### src/rtl/alarm_trigger.sv
// Alarm trigger: compares alarm time with time of day, drives buzzer/LEDs and runs ring/snooze/timeout FSM.
// Optional macro ALARM_BEEP_EN: buzzer beeps 1 s on / 1 s off while ringing instead of a steady tone.
module alarm_trigger #(
    parameter int RING_TIMEOUT_S = 60,
    parameter int SNOOZE_MIN     = 5,
    parameter int MAX_SNOOZE     = 3
) (
    input  logic       clk,
    input  logic       reset,
    input  logic       tick_1hz,
    input  logic [5:0] cur_hour,
    input  logic [5:0] cur_min,
    input  logic [5:0] cur_sec,
    input  logic [5:0] alarm_hour,
    input  logic [5:0] alarm_min,
    input  logic       switch_set,
    input  logic       alarm_en,
    input  logic       key_snooze,
    input  logic       key_stop,
    output logic       buzzer,
    output logic       ring_LED,
    output logic       snooze_LED,
    output logic [1:0] state
);

    typedef enum logic [1:0] {
        ST_IDLE    = 2'd0,
        ST_RINGING = 2'd1,
        ST_SNOOZE  = 2'd2
    } state_t;

    localparam logic [7:0] RING_LIMIT  = 8'(RING_TIMEOUT_S);
    localparam logic [9:0] SNOOZE_LOAD = 10'(SNOOZE_MIN * 60);
    localparam logic [2:0] SNOOZE_CAP  = 3'(MAX_SNOOZE);

    state_t     state_q, state_d;
    logic [7:0] ring_cnt_q, ring_cnt_d;
    logic [9:0] snooze_tmr_q, snooze_tmr_d;
    logic [2:0] snooze_used_q, snooze_used_d;
    logic       key_snooze_q, key_stop_q;
    logic       buzzer_q, buzzer_d;
    logic       ring_led_q, ring_led_d;
    logic       snooze_led_q, snooze_led_d;

    logic       cancel;
    logic       stop_press;
    logic       snooze_press;
    logic       time_match;
    logic [7:0] ring_cnt_inc;

    // Keys are active-low; a press is the released-to-pressed edge against last cycle's sample.
    assign stop_press   = key_stop_q & ~key_stop;
    assign snooze_press = key_snooze_q & ~key_snooze;
    assign cancel       = ~alarm_en | switch_set;
    assign time_match   = tick_1hz && (cur_hour == alarm_hour) &&
                          (cur_min == alarm_min) && (cur_sec == 6'd0);
    assign ring_cnt_inc = ring_cnt_q + 8'd1;

    // State register
    always_ff @(posedge clk) begin
        if (reset) begin
            state_q <= ST_IDLE;
        end else begin
            state_q <= state_d;
        end
    end

    always_ff @(posedge clk) begin
        if (reset) begin
            ring_cnt_q    <= 8'd0;
            snooze_tmr_q  <= 10'd0;
            snooze_used_q <= 3'd0;
            key_snooze_q  <= 1'b1;
            key_stop_q    <= 1'b1;
        end else begin
            ring_cnt_q    <= ring_cnt_d;
            snooze_tmr_q  <= snooze_tmr_d;
            snooze_used_q <= snooze_used_d;
            key_snooze_q  <= key_snooze;
            key_stop_q    <= key_stop;
        end
    end

    // Next-state and counter logic
    always_comb begin
        state_d       = state_q;
        ring_cnt_d    = ring_cnt_q;
        snooze_tmr_d  = snooze_tmr_q;
        snooze_used_d = snooze_used_q;
        if (cancel) begin
            state_d       = ST_IDLE;
            ring_cnt_d    = 8'd0;
            snooze_tmr_d  = 10'd0;
            snooze_used_d = 3'd0;
        end else begin
            case (state_q)
                ST_IDLE: begin
                    if (time_match) begin
                        state_d       = ST_RINGING;
                        ring_cnt_d    = 8'd0;
                        snooze_used_d = 3'd0;
                    end
                end
                ST_RINGING: begin
                    if (stop_press) begin
                        state_d       = ST_IDLE;
                        ring_cnt_d    = 8'd0;
                        snooze_used_d = 3'd0;
                    end else if (snooze_press && (snooze_used_q < SNOOZE_CAP)) begin
                        state_d       = ST_SNOOZE;
                        ring_cnt_d    = 8'd0;
                        snooze_tmr_d  = SNOOZE_LOAD;
                        snooze_used_d = snooze_used_q + 3'd1;
                    end else if (tick_1hz) begin
                        if (ring_cnt_inc == RING_LIMIT) begin
                            state_d       = ST_IDLE;
                            ring_cnt_d    = 8'd0;
                            snooze_used_d = 3'd0;
                        end else begin
                            ring_cnt_d = ring_cnt_inc;
                        end
                    end
                end
                ST_SNOOZE: begin
                    if (stop_press) begin
                        state_d       = ST_IDLE;
                        snooze_tmr_d  = 10'd0;
                        snooze_used_d = 3'd0;
                    end else if (tick_1hz) begin
                        if (snooze_tmr_q <= 10'd1) begin
                            state_d      = ST_RINGING;
                            ring_cnt_d   = 8'd0;
                            snooze_tmr_d = 10'd0;
                        end else begin
                            snooze_tmr_d = snooze_tmr_q - 10'd1;
                        end
                    end
                end
                default: begin
                    state_d       = ST_IDLE;
                    ring_cnt_d    = 8'd0;
                    snooze_tmr_d  = 10'd0;
                    snooze_used_d = 3'd0;
                end
            endcase
        end
    end

    // Output logic, evaluated on the next state so outputs line up with state
    always_comb begin
        ring_led_d   = (state_d == ST_RINGING);
        snooze_led_d = (state_d == ST_SNOOZE);
`ifdef ALARM_BEEP_EN
        buzzer_d = 1'b0;
        if (state_d == ST_RINGING) begin
            if (state_q != ST_RINGING) begin
                buzzer_d = 1'b1;
            end else if (tick_1hz) begin
                buzzer_d = ~buzzer_q;
            end else begin
                buzzer_d = buzzer_q;
            end
        end
`else
        buzzer_d = (state_d == ST_RINGING);
`endif
    end

    always_ff @(posedge clk) begin
        if (reset) begin
            buzzer_q     <= 1'b0;
            ring_led_q   <= 1'b0;
            snooze_led_q <= 1'b0;
        end else begin
            buzzer_q     <= buzzer_d;
            ring_led_q   <= ring_led_d;
            snooze_led_q <= snooze_led_d;
        end
    end

    assign buzzer     = buzzer_q;
    assign ring_LED   = ring_led_q;
    assign snooze_LED = snooze_led_q;
    assign state      = state_q;

endmodule

### config.mk
export PLATFORM = asap7
export DESIGN_NAME = alarm_trigger
export DESIGN_NICKNAME = d
export VERILOG_FILES = /design/src/rtl/alarm_trigger.sv
export SDC_FILE = /design/constraint.sdc
export NUM_CORES = 1
export LEC_CHECK = 0
export BUFFER_PORTS_ARGS = -buffer_cell BUFx4_ASAP7_75t_R
export CAP_MARGIN = 20
export CELL_PAD_IN_SITES_DETAIL_PLACEMENT = 2
export CELL_PAD_IN_SITES_GLOBAL_PLACEMENT = 2
export CORE_MARGIN = 3
export CORE_UTILIZATION = 32
export CORNER = BC
export CTS_BUF_LIST = BUFx4_ASAP7_75t_R
export DETAILED_ROUTE_END_ITERATION = 8
export PLACE_DENSITY_LB_ADDON = 0.1
export SETUP_SLACK_MARGIN = 10.0
export SYNTH_ARGS = -nofsm -noshare
export SYNTH_HDL_FRONTEND = slang
export SYNTH_SLANG_ARGS = --single-unit
export TNS_END_PERCENT = 10
### constraint.sdc
# times in ps, capacitances in fF
create_clock -name clk -period 185 [get_ports clk]
set_input_delay 18.5 -clock clk [delete_from_list [all_inputs] [get_ports clk]]
set_output_delay 18.5 -clock clk [all_outputs]
set_load 0.5 [all_outputs]
==> reports/results.ini, run 1 <==
[final_layout]
fin_area_um2 = 33.7
fillers = 472
n_antenna_cell = 0
final_nets = 313
drive_gt1_frac = 0.578
syn2layout_area_growth_pct = 42.0

[placement]
io_buffer_count = 41
hpwl_um = 602
place.gp.congestion = 0.536
dp_slack_ps = -24.7
placed_cell_area_um2 = 32.4

[route]
wl_per_cell_um = 2.08
ant_nets = 0
drc_errors = 0
highest_layer = M5
first_iter_violations = 44
wl_m4_um = 55
routed_via_density = 6.19
finalWirelength_um = 698
wl_m2_um = 244
drtPass1Iterations = 3
wl_m3_um = 326
dr_total_vias = 2074

[power_and_ir_drop]
power_uw = 376
power.leakage_uw = 0.0271
power_density_nw_per_um2 = 11200
vdd_drop_max_v = 0.00334

[setup_path]
crit_required_ps = 221
crit_fanout = 4
cp.arrival_ps = 224
cp_num_buf_inv = 1
ff2ff_path_depth = 6
critPathLaunchType = register
crit_slowest_cell = DFFHQNx2
path_cells = AND4x1, AND4x1, OR5x2, OR4x1, OA211x2, INVx2
max_stage_delay_ps = 46
path_depth = 6
path_delay_family = simple AND/OR/NAND/NOR gates
path_class = reg -> reg
end_kind = register
cp_common_cell = AND4x1

[clocking]
clk_pin_slew_ps = 21
cts_max_level = 1
cts_buffers = 3
clkSinkCount = 24
tritoncts = built
cts-root-buf = BUFx4
insertion_delay_ps = 42
clk_path_buf_depth = 2

[logic_synthesis]
yosysTopAreaCellShare = 0.295
synth_cells = 193
synth_cell_types = 28
ys_ff_latch = 24
synthFlopType = DFFHQNx1
synth_commonest_cells = DFFHQNx1, INVx1, OA21x2, AND2x2, AND3x1
yosysSeqAreaShare = 0.295
synthesis.area_um2 = 23.7
yosys_warnings = 1
async_flop_share = 0
avgSynthCellArea_um2 = 0.123
synth_most_common_cell = DFFHQNx1
syn_nets = 230
synthTopCellsByArea = DFFHQNx1, OA21x2, AND2x2
post-synth-top-area-cell = DFFHQNx1

[floorplanning]
core_area_um2 = 69.1
ios = 42
dieHeight_um = 14.6
dieArea_um2 = 213
die_w_um = 14.6
start_util = 0.343
rows = 30

[grt]
grt_pass1_wl_mm = 1.08
grt_usage = 0.0401
grt_pass1_vias = 2157
globalRoute.totalOverflow = 0
grt_start_max_net_pins = 15

[timing]
rsz0062_at_grt = yes
max_slew_margin = 0.863
fmax_mhz = 5330
min_period_ps = 188
finalHoldViolations = 0
setup_viol = 2
fin_crit_sh = 1.01
fin_worst_skew_ps = 2.30
worstMarginPinSlew_ps = 43.8
fin_ws_ps = -2.71
slew_violations = 0

[outcome]
violations = setup timing
status = complete, but fails checks

[min_path]
hp-class = in -> reg
whs_path_depth = 3

[job]
drv_cap = 0

power by group:
part / switching (uW) / internal [uW]
sequential: 0.868 / 195
clock: 68.4 / 42.3
combinational: 22.5 / 47.0
path summary, 6_finish.rpt:
kind / from / to / slack (ps)
hold reg to reg: ring_cnt_q[7]$_SDFFE_PP0P_ / ring_cnt_q[7]$_SDFFE_PP0P_ / 39
setup reg to reg: snooze_tmr_q[4]$_SDFFE_PP0P_ / snooze_tmr_q[3]$_SDFFE_PP0P_ / -3
hold / removal: reset / key_stop_q$_SDFF_PP1_ / 10
setup / recovery: snooze_tmr_q[4]$_SDFFE_PP0P_ / snooze_tmr_q[3]$_SDFFE_PP0P_ / -3
worst reg2reg max path, stage by stage, from the launching register on:
cell	delay, ps
DFFHQNx2	46
AND4x1	16
AND4x1	16
OR5x2	40
OR4x1	30
OA211x2	29
INVx2	6
cell type report:
| type | count | area (um2) | share of cell area |
|---|---|---|---|
| flip-flops and latches | 24 | 7.01 | 0.208 |
| repair buffers | 84 | 8.15 | 0.242 |
| clock buffers | 3 | 0.306 | 0.00909 |
| clock inverters | 1 | 0.0729 | 0.00216 |
| multi-input cells | 141 | 15.4 | 0.457 |
| well taps | 60 | 1.75 | 0.0519 |
| inverters | 22 | 0.991 | 0.0294 |
registers in the layout, summed over array words and instances (netlist names):
signal	cells
snooze_tmr_q	10
ring_cnt_q	8
snooze_used_q	2
key_snooze_q	1
key_stop_q	1
ring_LED	1
snooze_LED	1
through the flow:
stage,std cells,TNS [ps],hold slack (ps),utilization
2_1_floorplan,193,-63.5,23.0,-
3_3_place_gp,323,-198,38.9,0.469
3_5_place_dp,323,-230,39.4,0.469
4_1_cts,334,-2.67,8.99,0.484
5_1_grt,335,-41.0,9.20,0.488
6_report,335,-2.86,9.91,0.488
kinds of logic after synthesis:
group | share of synthesized area
xor gates and xnor gates | 0.115
and+or+nand+nor | 0.320
buffers and inverters | 0.0621
DFF | 0.295
AOI/OAI and AO/OA | 0.208
repair_timing:
| item | CTS | global route |
|---|---|---|
| pin swaps | 18 | 10 |
| endpoints found under the setup margin | 18 | 20 |
| hold buffers | 4 | 0 |
| setup buffers | 3 | 1 |
| gates resized for setup | 3 | 3 |
| endpoints found under the hold margin | 2 | 0 |
metal layers:
metal  GRT usage  up-vias
M1             -      842
M2        0.0704     1105
M3        0.0804       77
M4        0.0202       50
M5        0.0248        0
M6             0        0
M7             0        -
layout by cell type (no fill, tap or decap), types with 5 or more instances in the layout:
master	count
AND3x1	17
BUFx3	34
NAND2x1	8
XOR2x2	8
DFFHQNx1	23
BUFx4	44
OR2x2	6
AND4x1	5
XNOR2x2	9
OR3x1	9
AND2x2	18
INVx1	20
OA21x2	21
Power figures use the tool's default switching activity.
==> run 2, diff against run 1 <==
clock period = 150 ps   (was 185 ps; I/O delays follow)
==> run 2 against run 1 <==
Net effect: the run still ends with setup timing unresolved; cell count is 5.1% higher; utilization is 2.4 points higher; combinational power is 33% higher; die area stayed put; global-route usage is 0.25 points higher; first-iteration DRC count is 30% lower; largest cell class unchanged.
==> reports/results.ini, run 2 (synthesized netlist as in run 1, its figures left out) <==
[outcome]
status = complete, but fails checks  ; unchanged
violations = setup timing  ; unchanged

[min_path]
hold_end = key_stop_q$_SDFF_PP1_  ; unchanged
hp-start = reset  ; unchanged
hp-class = in -> reg  ; unchanged
whs_path_depth = 3  ; unchanged

[setup_path]
critPathLaunchType = register  ; unchanged
crit_fanout = 3  ; was 4
worstReg2RegStart = snooze_tmr_q[2]$_SDFFE_PP0P_  ; was snooze_tmr_q[4]$_SDFFE_PP0P_
ff2ff_path_depth = 7  ; was 6
crit_slowest_cell = DFFHQNx1  ; was DFFHQNx2
path_cells = BUFx3, AND3x1, AND4x1, BUFx3, AND3x1, XNOR2x2, AND2x2  ; was AND4x1, AND4x1, OR5x2, OR4x1, OA211x2, INVx2
cp.arrival_ps = 225  ; was 224 ps
cp_num_buf_inv = 2  ; was 1
reg2reg_slack_ps = -38  ; was -3 ps
path_delay_family = simple AND/OR/NAND/NOR gates  ; unchanged
crit_required_ps = 187  ; was 221 ps
r2r_end = snooze_tmr_q[7]$_SDFFE_PP0P_  ; was snooze_tmr_q[3]$_SDFFE_PP0P_
end_kind = register  ; unchanged
path_class = reg -> reg  ; unchanged
max_stage_delay_ps = 42  ; was 46 ps

[grt]
grt_usage = 0.0426  ; was 0.0401
grt_pass1_vias = 2333  ; was 2157
grt_start_max_net_pins = 15  ; unchanged
grt_pass1_wl_mm = 1.16  ; was 1.08 mm
globalRoute.totalOverflow = 0  ; unchanged

[clocking]
clk_pin_slew_ps = 23  ; was 21 ps
cts_buffers = 3  ; unchanged
insertion_delay_ps = 42  ; about the same
cts_max_level = 1  ; unchanged
clk_path_buf_depth = 2  ; unchanged
clkSinkCount = 24  ; unchanged
tritoncts = built  ; unchanged
cts-root-buf = BUFx4  ; unchanged

[floorplanning]
dieArea_um2 = 213  ; unchanged
die_w_um = 14.6  ; unchanged
core_area_um2 = 69.1  ; unchanged
dieHeight_um = 14.6  ; unchanged
ios = 42  ; unchanged
rows = 30  ; unchanged
start_util = 0.343  ; unchanged

[final_layout]
layout_common_cells = BUFx3, BUFx4, DFFHQNx1, OA21x2, INVx1  ; was BUFx4, BUFx3, DFFHQNx1, OA21x2, INVx1
final_cells = 352  ; was 335
drive_gt1_frac = 0.610  ; was 0.578
final_common_cell = BUFx3  ; was BUFx4
reg.largest.list = snooze_tmr_q: 10 flops, ring_cnt_q: 8 flops, snooze_used_q: 2 flops  ; unchanged
fillers = 500  ; was 472
largest_reg_flops = 10  ; unchanged
final_nets = 330  ; was 313
syn2layout_area_growth_pct = 49.1  ; was 42.0%
n_antenna_cell = 0  ; unchanged
largest_register = snooze_tmr_q  ; unchanged
seq_area_um2 = 7.01  ; unchanged
multiInputGateArea_um2 = 15.4  ; about the same

[timing]
fin_ws_ps = -38.0  ; was -2.71 ps
fin_crit_sh = 1.25  ; was 1.01
min_period_ps = 188  ; about the same
worstMarginPinSlew_ps = 45.6  ; was 43.8 ps
finalHoldViolations = 0  ; unchanged
setup_viol = 22  ; was 2
fmax_mhz = 5320  ; was 5330 MHz
max_slew_margin = 0.858  ; was 0.863
fin_worst_skew_ps = 3.02  ; was 2.30 ps
rsz0062_at_grt = yes  ; unchanged
hold_ws_ps = 6.19  ; was 9.91 ps
slew_violations = 0  ; unchanged

[route]
wl_per_cell_um = 2.15  ; was 2.08 um
drtPass1Iterations = 2  ; was 3
routed_via_density = 6.09  ; was 6.19
wl_m2_um = 240  ; was 244 um
ant_nets = 0  ; unchanged
wl_m4_um = 76  ; was 55 um
drc_errors = 0  ; unchanged
wl_m3_um = 385  ; was 326 um
finalWirelength_um = 757  ; was 698 um
first_iter_violations = 31  ; was 44
dr_total_vias = 2144  ; was 2074
highest_layer = M5  ; unchanged

[power_and_ir_drop]
power_density_nw_per_um2 = 13300  ; was 11200 nW/um2
vdd_drop_max_v = 0.00390  ; was 0.00334 V
power.leakage_uw = 0.0295  ; was 0.0271 uW

[placement]
place.gp.congestion = 0.540  ; was 0.536
dp.cells = 339  ; was 323
hpwl_um = 660  ; was 602 um
io_buffer_count = 41  ; unchanged

[job]
drv_cap = 0  ; unchanged

run 2: changes by cell type in the layout (fill, tap and decap cells not counted), sizes merged:
cell  change
BUF      +17
run 2: layout make-up:
cell class	instances	share of cell area
repair buffers	101	0.277
multi-input cells	141	0.437
inverters	22	0.0280
clock buffers	3	0.00866
clock inverters	1	0.00206
flip-flops and latches	24	0.198
well taps	60	0.0495
run 2: what timing repair did:
| action | 4_1_cts | 5_1_grt |
|---|---|---|
| hold endpoints to repair | 2 | 0 |
| hold buffers | 4 | 0 |
| setup endpoints to repair | 27 | 27 |
| resized for setup | 12 | 7 |
| setup buffers | 3 | 2 |
| pin swaps | 14 | 6 |
run 2: report_power, final:
group          total [uW]  internal [uW]  switching [uW]
Combinational        92.2           62.4            29.7
Sequential            241            240           0.834
Clock                 136           52.2            83.8
Total                 469            355             114
run 2: how the worst max path moves through the flow:
stage                     slack [ps]                           end  cells past startpoint                         start
after floorplan                  -50  snooze_tmr_q[3]$_SDFFE_PP0P_                      6  snooze_tmr_q[4]$_SDFFE_PP0P_
after global placement           -52    ring_cnt_q[7]$_SDFFE_PP0P_                      8                    cur_sec[0]
after detailed placement         -55    ring_cnt_q[7]$_SDFFE_PP0P_                      8                    cur_sec[0]
after CTS                        -38    ring_cnt_q[1]$_SDFFE_PP0P_                      6  snooze_tmr_q[8]$_SDFFE_PP0P_
after global routing             -43    ring_cnt_q[1]$_SDFFE_PP0P_                      6  snooze_tmr_q[8]$_SDFFE_PP0P_
final                            -38  snooze_tmr_q[7]$_SDFFE_PP0P_                      7  snooze_tmr_q[2]$_SDFFE_PP0P_
run 2: through the flow:
stage	utilization	power, uW	instance area (um2)	TNS, ps	worst slack (ps)
5_1_grt	0.512	479	35.4	-732	-42.6
3_5_place_dp	0.488	340	33.7	-916	-55.1
6_report	0.512	469	35.4	-632	-38.0
3_3_place_gp	0.488	339	33.7	-857	-52.2
2_1_floorplan	-	291	23.8	-647	-49.6
4_1_cts	0.506	471	35.0	-647	-38.0
run 2: per-layer routing:
layer	global-route usage	vias up
M6	0	0
M3	0.0933	88
M7	0	-
M1	-	876
M4	0.0248	44
M2	0.0688	1136
M5	0.0194	0
run 2: worst register-to-register path, stage delays in order, from the launching register on:
cell and delay, ps:
DFFHQNx1 42, BUFx3 17, AND3x1 23, AND4x1 27
BUFx3 16, AND3x1 22, XNOR2x2 23, AND2x2 14
==> run 3, diff against run 2 <==
REMOVE_ABC_BUFFERS = 1   (was not set)
==> run 3 against run 2 <==
Net effect: the flow still finishes with violations (setup timing); clock skew is 0.91 ps lower; clock-buffer cell count stayed put; register-to-register slack better by 2 ps; critical path depth is 1 lower; cell count is 1.1% lower; utilization is 0.13 points higher; clock power is 3% lower; first-iteration DRC count is 26% higher; routed wire length is 1.2% higher; sequential power hardly changed; critical path type unchanged; highest routed layer unchanged.
==> reports/results.ini, run 3 (synthesized netlist as in run 1, its figures left out) <==
[timing]
rsz0062_at_grt = yes  ; unchanged
fin_setup_tns_ps = -641  ; was -632 ps
fmax_mhz = 5370  ; was 5320 MHz
hold_ws_ps = 7.07  ; was 6.19 ps
finalHoldViolations = 0  ; unchanged
min_period_ps = 186  ; was 188 ps
fin_worst_skew_ps = 2.11  ; was 3.02 ps
max_slew_margin = 0.860  ; was 0.858
slew_violations = 0  ; unchanged
setup_viol = 27  ; was 22
worstMarginPinSlew_ps = 44.7  ; was 45.6 ps
fin_ws_ps = -36.2  ; was -38.0 ps
fin_crit_sh = 1.24  ; was 1.25

[power_and_ir_drop]
power_density_nw_per_um2 = 13200  ; was 13300 nW/um2
power.leakage_uw = 0.0295  ; about the same
vdd_drop_max_v = 0.00425  ; was 0.00390 V
power_uw = 466  ; was 469 uW

[route]
first_iter_violations = 39  ; was 31
wl_per_cell_um = 2.20  ; was 2.15 um
finalWirelength_um = 766  ; was 757 um
dr_total_vias = 2143  ; was 2144
ant_nets = 0  ; unchanged
drc_errors = 0  ; unchanged
routed_via_density = 6.16  ; was 6.09
drtPass1Iterations = 3  ; was 2

[setup_path]
path_cells = AND3x2, AND4x1, OAI21x1, NOR3x1, AND5x1, OA21x2  ; was BUFx3, AND3x1, AND4x1, BUFx3, AND3x1, XNOR2x2, AND2x2
ff2ff_path_depth = 6  ; was 7
crit_slowest_cell = DFFHQNx1  ; unchanged
reg2reg_slack_ps = -36  ; was -38 ps
critPathLaunchType = register  ; unchanged
end_kind = register  ; unchanged
max_stage_delay_ps = 42  ; about the same
path_class = reg -> reg  ; unchanged
crit_required_ps = 185  ; was 187 ps
cp.arrival_ps = 221  ; was 225 ps
worstReg2RegStart = snooze_tmr_q[7]$_SDFFE_PP0P_  ; was snooze_tmr_q[2]$_SDFFE_PP0P_
crit_fanout = 6  ; was 3
r2r_end = ring_cnt_q[3]$_SDFFE_PP0P_  ; was snooze_tmr_q[7]$_SDFFE_PP0P_

[grt]
grt.busiest_layer = M3  ; unchanged
grt_usage = 0.0430  ; was 0.0426
grt_use_m4 = 0.0248  ; unchanged
grt_use_m2 = 0.0728  ; was 0.0688
grt_pass1_vias = 2259  ; was 2333
grtUsagem3 = 0.0895  ; was 0.0933
grt_pass1_wl_mm = 1.16  ; about the same
grt_start_max_net_pins = 16  ; was 15
globalRoute.totalOverflow = 0  ; unchanged

[outcome]
violations = setup timing  ; unchanged
status = complete, but fails checks  ; unchanged

[final_layout]
n_antenna_cell = 0  ; unchanged
layout_common_cells = BUFx3, BUFx4, DFFHQNx1, OA21x2, INVx1  ; unchanged
largest_register = snooze_tmr_q  ; unchanged
final_nets = 326  ; was 330
final_cells = 348  ; was 352
final_common_cell = BUFx3  ; unchanged
syn2layout_area_growth_pct = 49.5  ; was 49.1%
drive_gt1_frac = 0.611  ; was 0.610
reg.largest.list = snooze_tmr_q: 10 flops, ring_cnt_q: 8 flops, snooze_used_q: 2 flops  ; unchanged
largest_reg_flops = 10  ; unchanged

[clocking]
cts-root-buf = BUFx4  ; unchanged
clkSinkCount = 24  ; unchanged
clk_pin_slew_ps = 20  ; was 23 ps
insertion_delay_ps = 41  ; was 42 ps
cts_max_level = 1  ; unchanged
tritoncts = built  ; unchanged
cts_buffers = 3  ; unchanged
clk_path_buf_depth = 2  ; unchanged

[placement]
io_buffer_count = 41  ; unchanged
place.gp.congestion = 0.548  ; was 0.540
dp_slack_ps = -61.0  ; was -55.1 ps
dp.cells = 336  ; was 339
hpwl_um = 643  ; was 660 um

[floorplanning]
ios = 42  ; unchanged
dieHeight_um = 14.6  ; unchanged
die_w_um = 14.6  ; unchanged
start_util = 0.343  ; unchanged
rows = 30  ; unchanged
dieArea_um2 = 213  ; unchanged
core_area_um2 = 69.1  ; unchanged

[job]
drv_cap = 0  ; unchanged

[min_path]
whs_path_depth = 3  ; unchanged
hp-start = reset  ; unchanged
hp-class = in -> reg  ; unchanged
hold_end = key_stop_q$_SDFF_PP1_  ; unchanged

[run 3: cell types whose count changed in the layout (fill, tap and decap cells not counted), sizes merged]
cell / change
BUF: -4
[run 3: worst max path at each step]
stage	from	slack (ps)	depth (start not counted)	to
detailed placement	cur_sec[0]	-61	7	ring_cnt_q[1]$_SDFFE_PP0P_
CTS	snooze_tmr_q[7]$_SDFFE_PP0P_	-36	6	ring_cnt_q[1]$_SDFFE_PP0P_
finish	snooze_tmr_q[7]$_SDFFE_PP0P_	-36	6	ring_cnt_q[3]$_SDFFE_PP0P_
global placement	cur_sec[0]	-56	8	ring_cnt_q[7]$_SDFFE_PP0P_
floorplan	snooze_tmr_q[4]$_SDFFE_PP0P_	-54	6	snooze_tmr_q[3]$_SDFFE_PP0P_
global route	snooze_tmr_q[7]$_SDFFE_PP0P_	-43	6	ring_cnt_q[3]$_SDFFE_PP0P_
[run 3: area by class of cell]
type | count | area [um2]
Clock inverter | 1 | 0.0583
Fill cell | 491 | 33.7
Multi-Input combinational cell | 141 | 15.8
Inverter | 22 | 0.991
Timing Repair Buffer | 97 | 9.56
Sequential cell | 24 | 7.01
Clock buffer | 3 | 0.306
Tap cell | 60 | 1.75
[run 3: what timing repair did]
action,4_1_cts,5_1_grt
pin swaps,21,6
endpoints found under the hold margin,2,0
cloned,0,0
hold buffers,4,0
setup buffers,3,1
resized for setup,13,18
setup endpoints to repair,27,27
[run 3: power by group]
| part | internal, uW | switching [uW] | total [uW] |
|---|---|---|---|
| Combinational | 62.8 | 30.6 | 93.4 |
| Sequential | 240 | 0.863 | 241 |
| Clock | 50.7 | 80.9 | 132 |
| Total | 354 | 112 | 466 |
[run 3: through the flow]
step	util	instance area, um2
global route	0.513	35.5
CTS	0.502	34.7
floorplan	-	23.2
finish	0.513	35.5
global placement	0.483	33.4
detailed placement	0.483	33.4
[run 3: layer usage]
metal,routed length (um),vias to the layer above
M4,72,35
M6,0,0
M2,253,1149
M7,0,-
M5,63,0
M3,376,91
M1,-,868
[run 3: worst max-delay path: cells and delay by family (launching register included)]
kind | cells | cell delay, ps
compound gates | 2 | 29
flops | 1 | 42
simple gates | 4 | 107
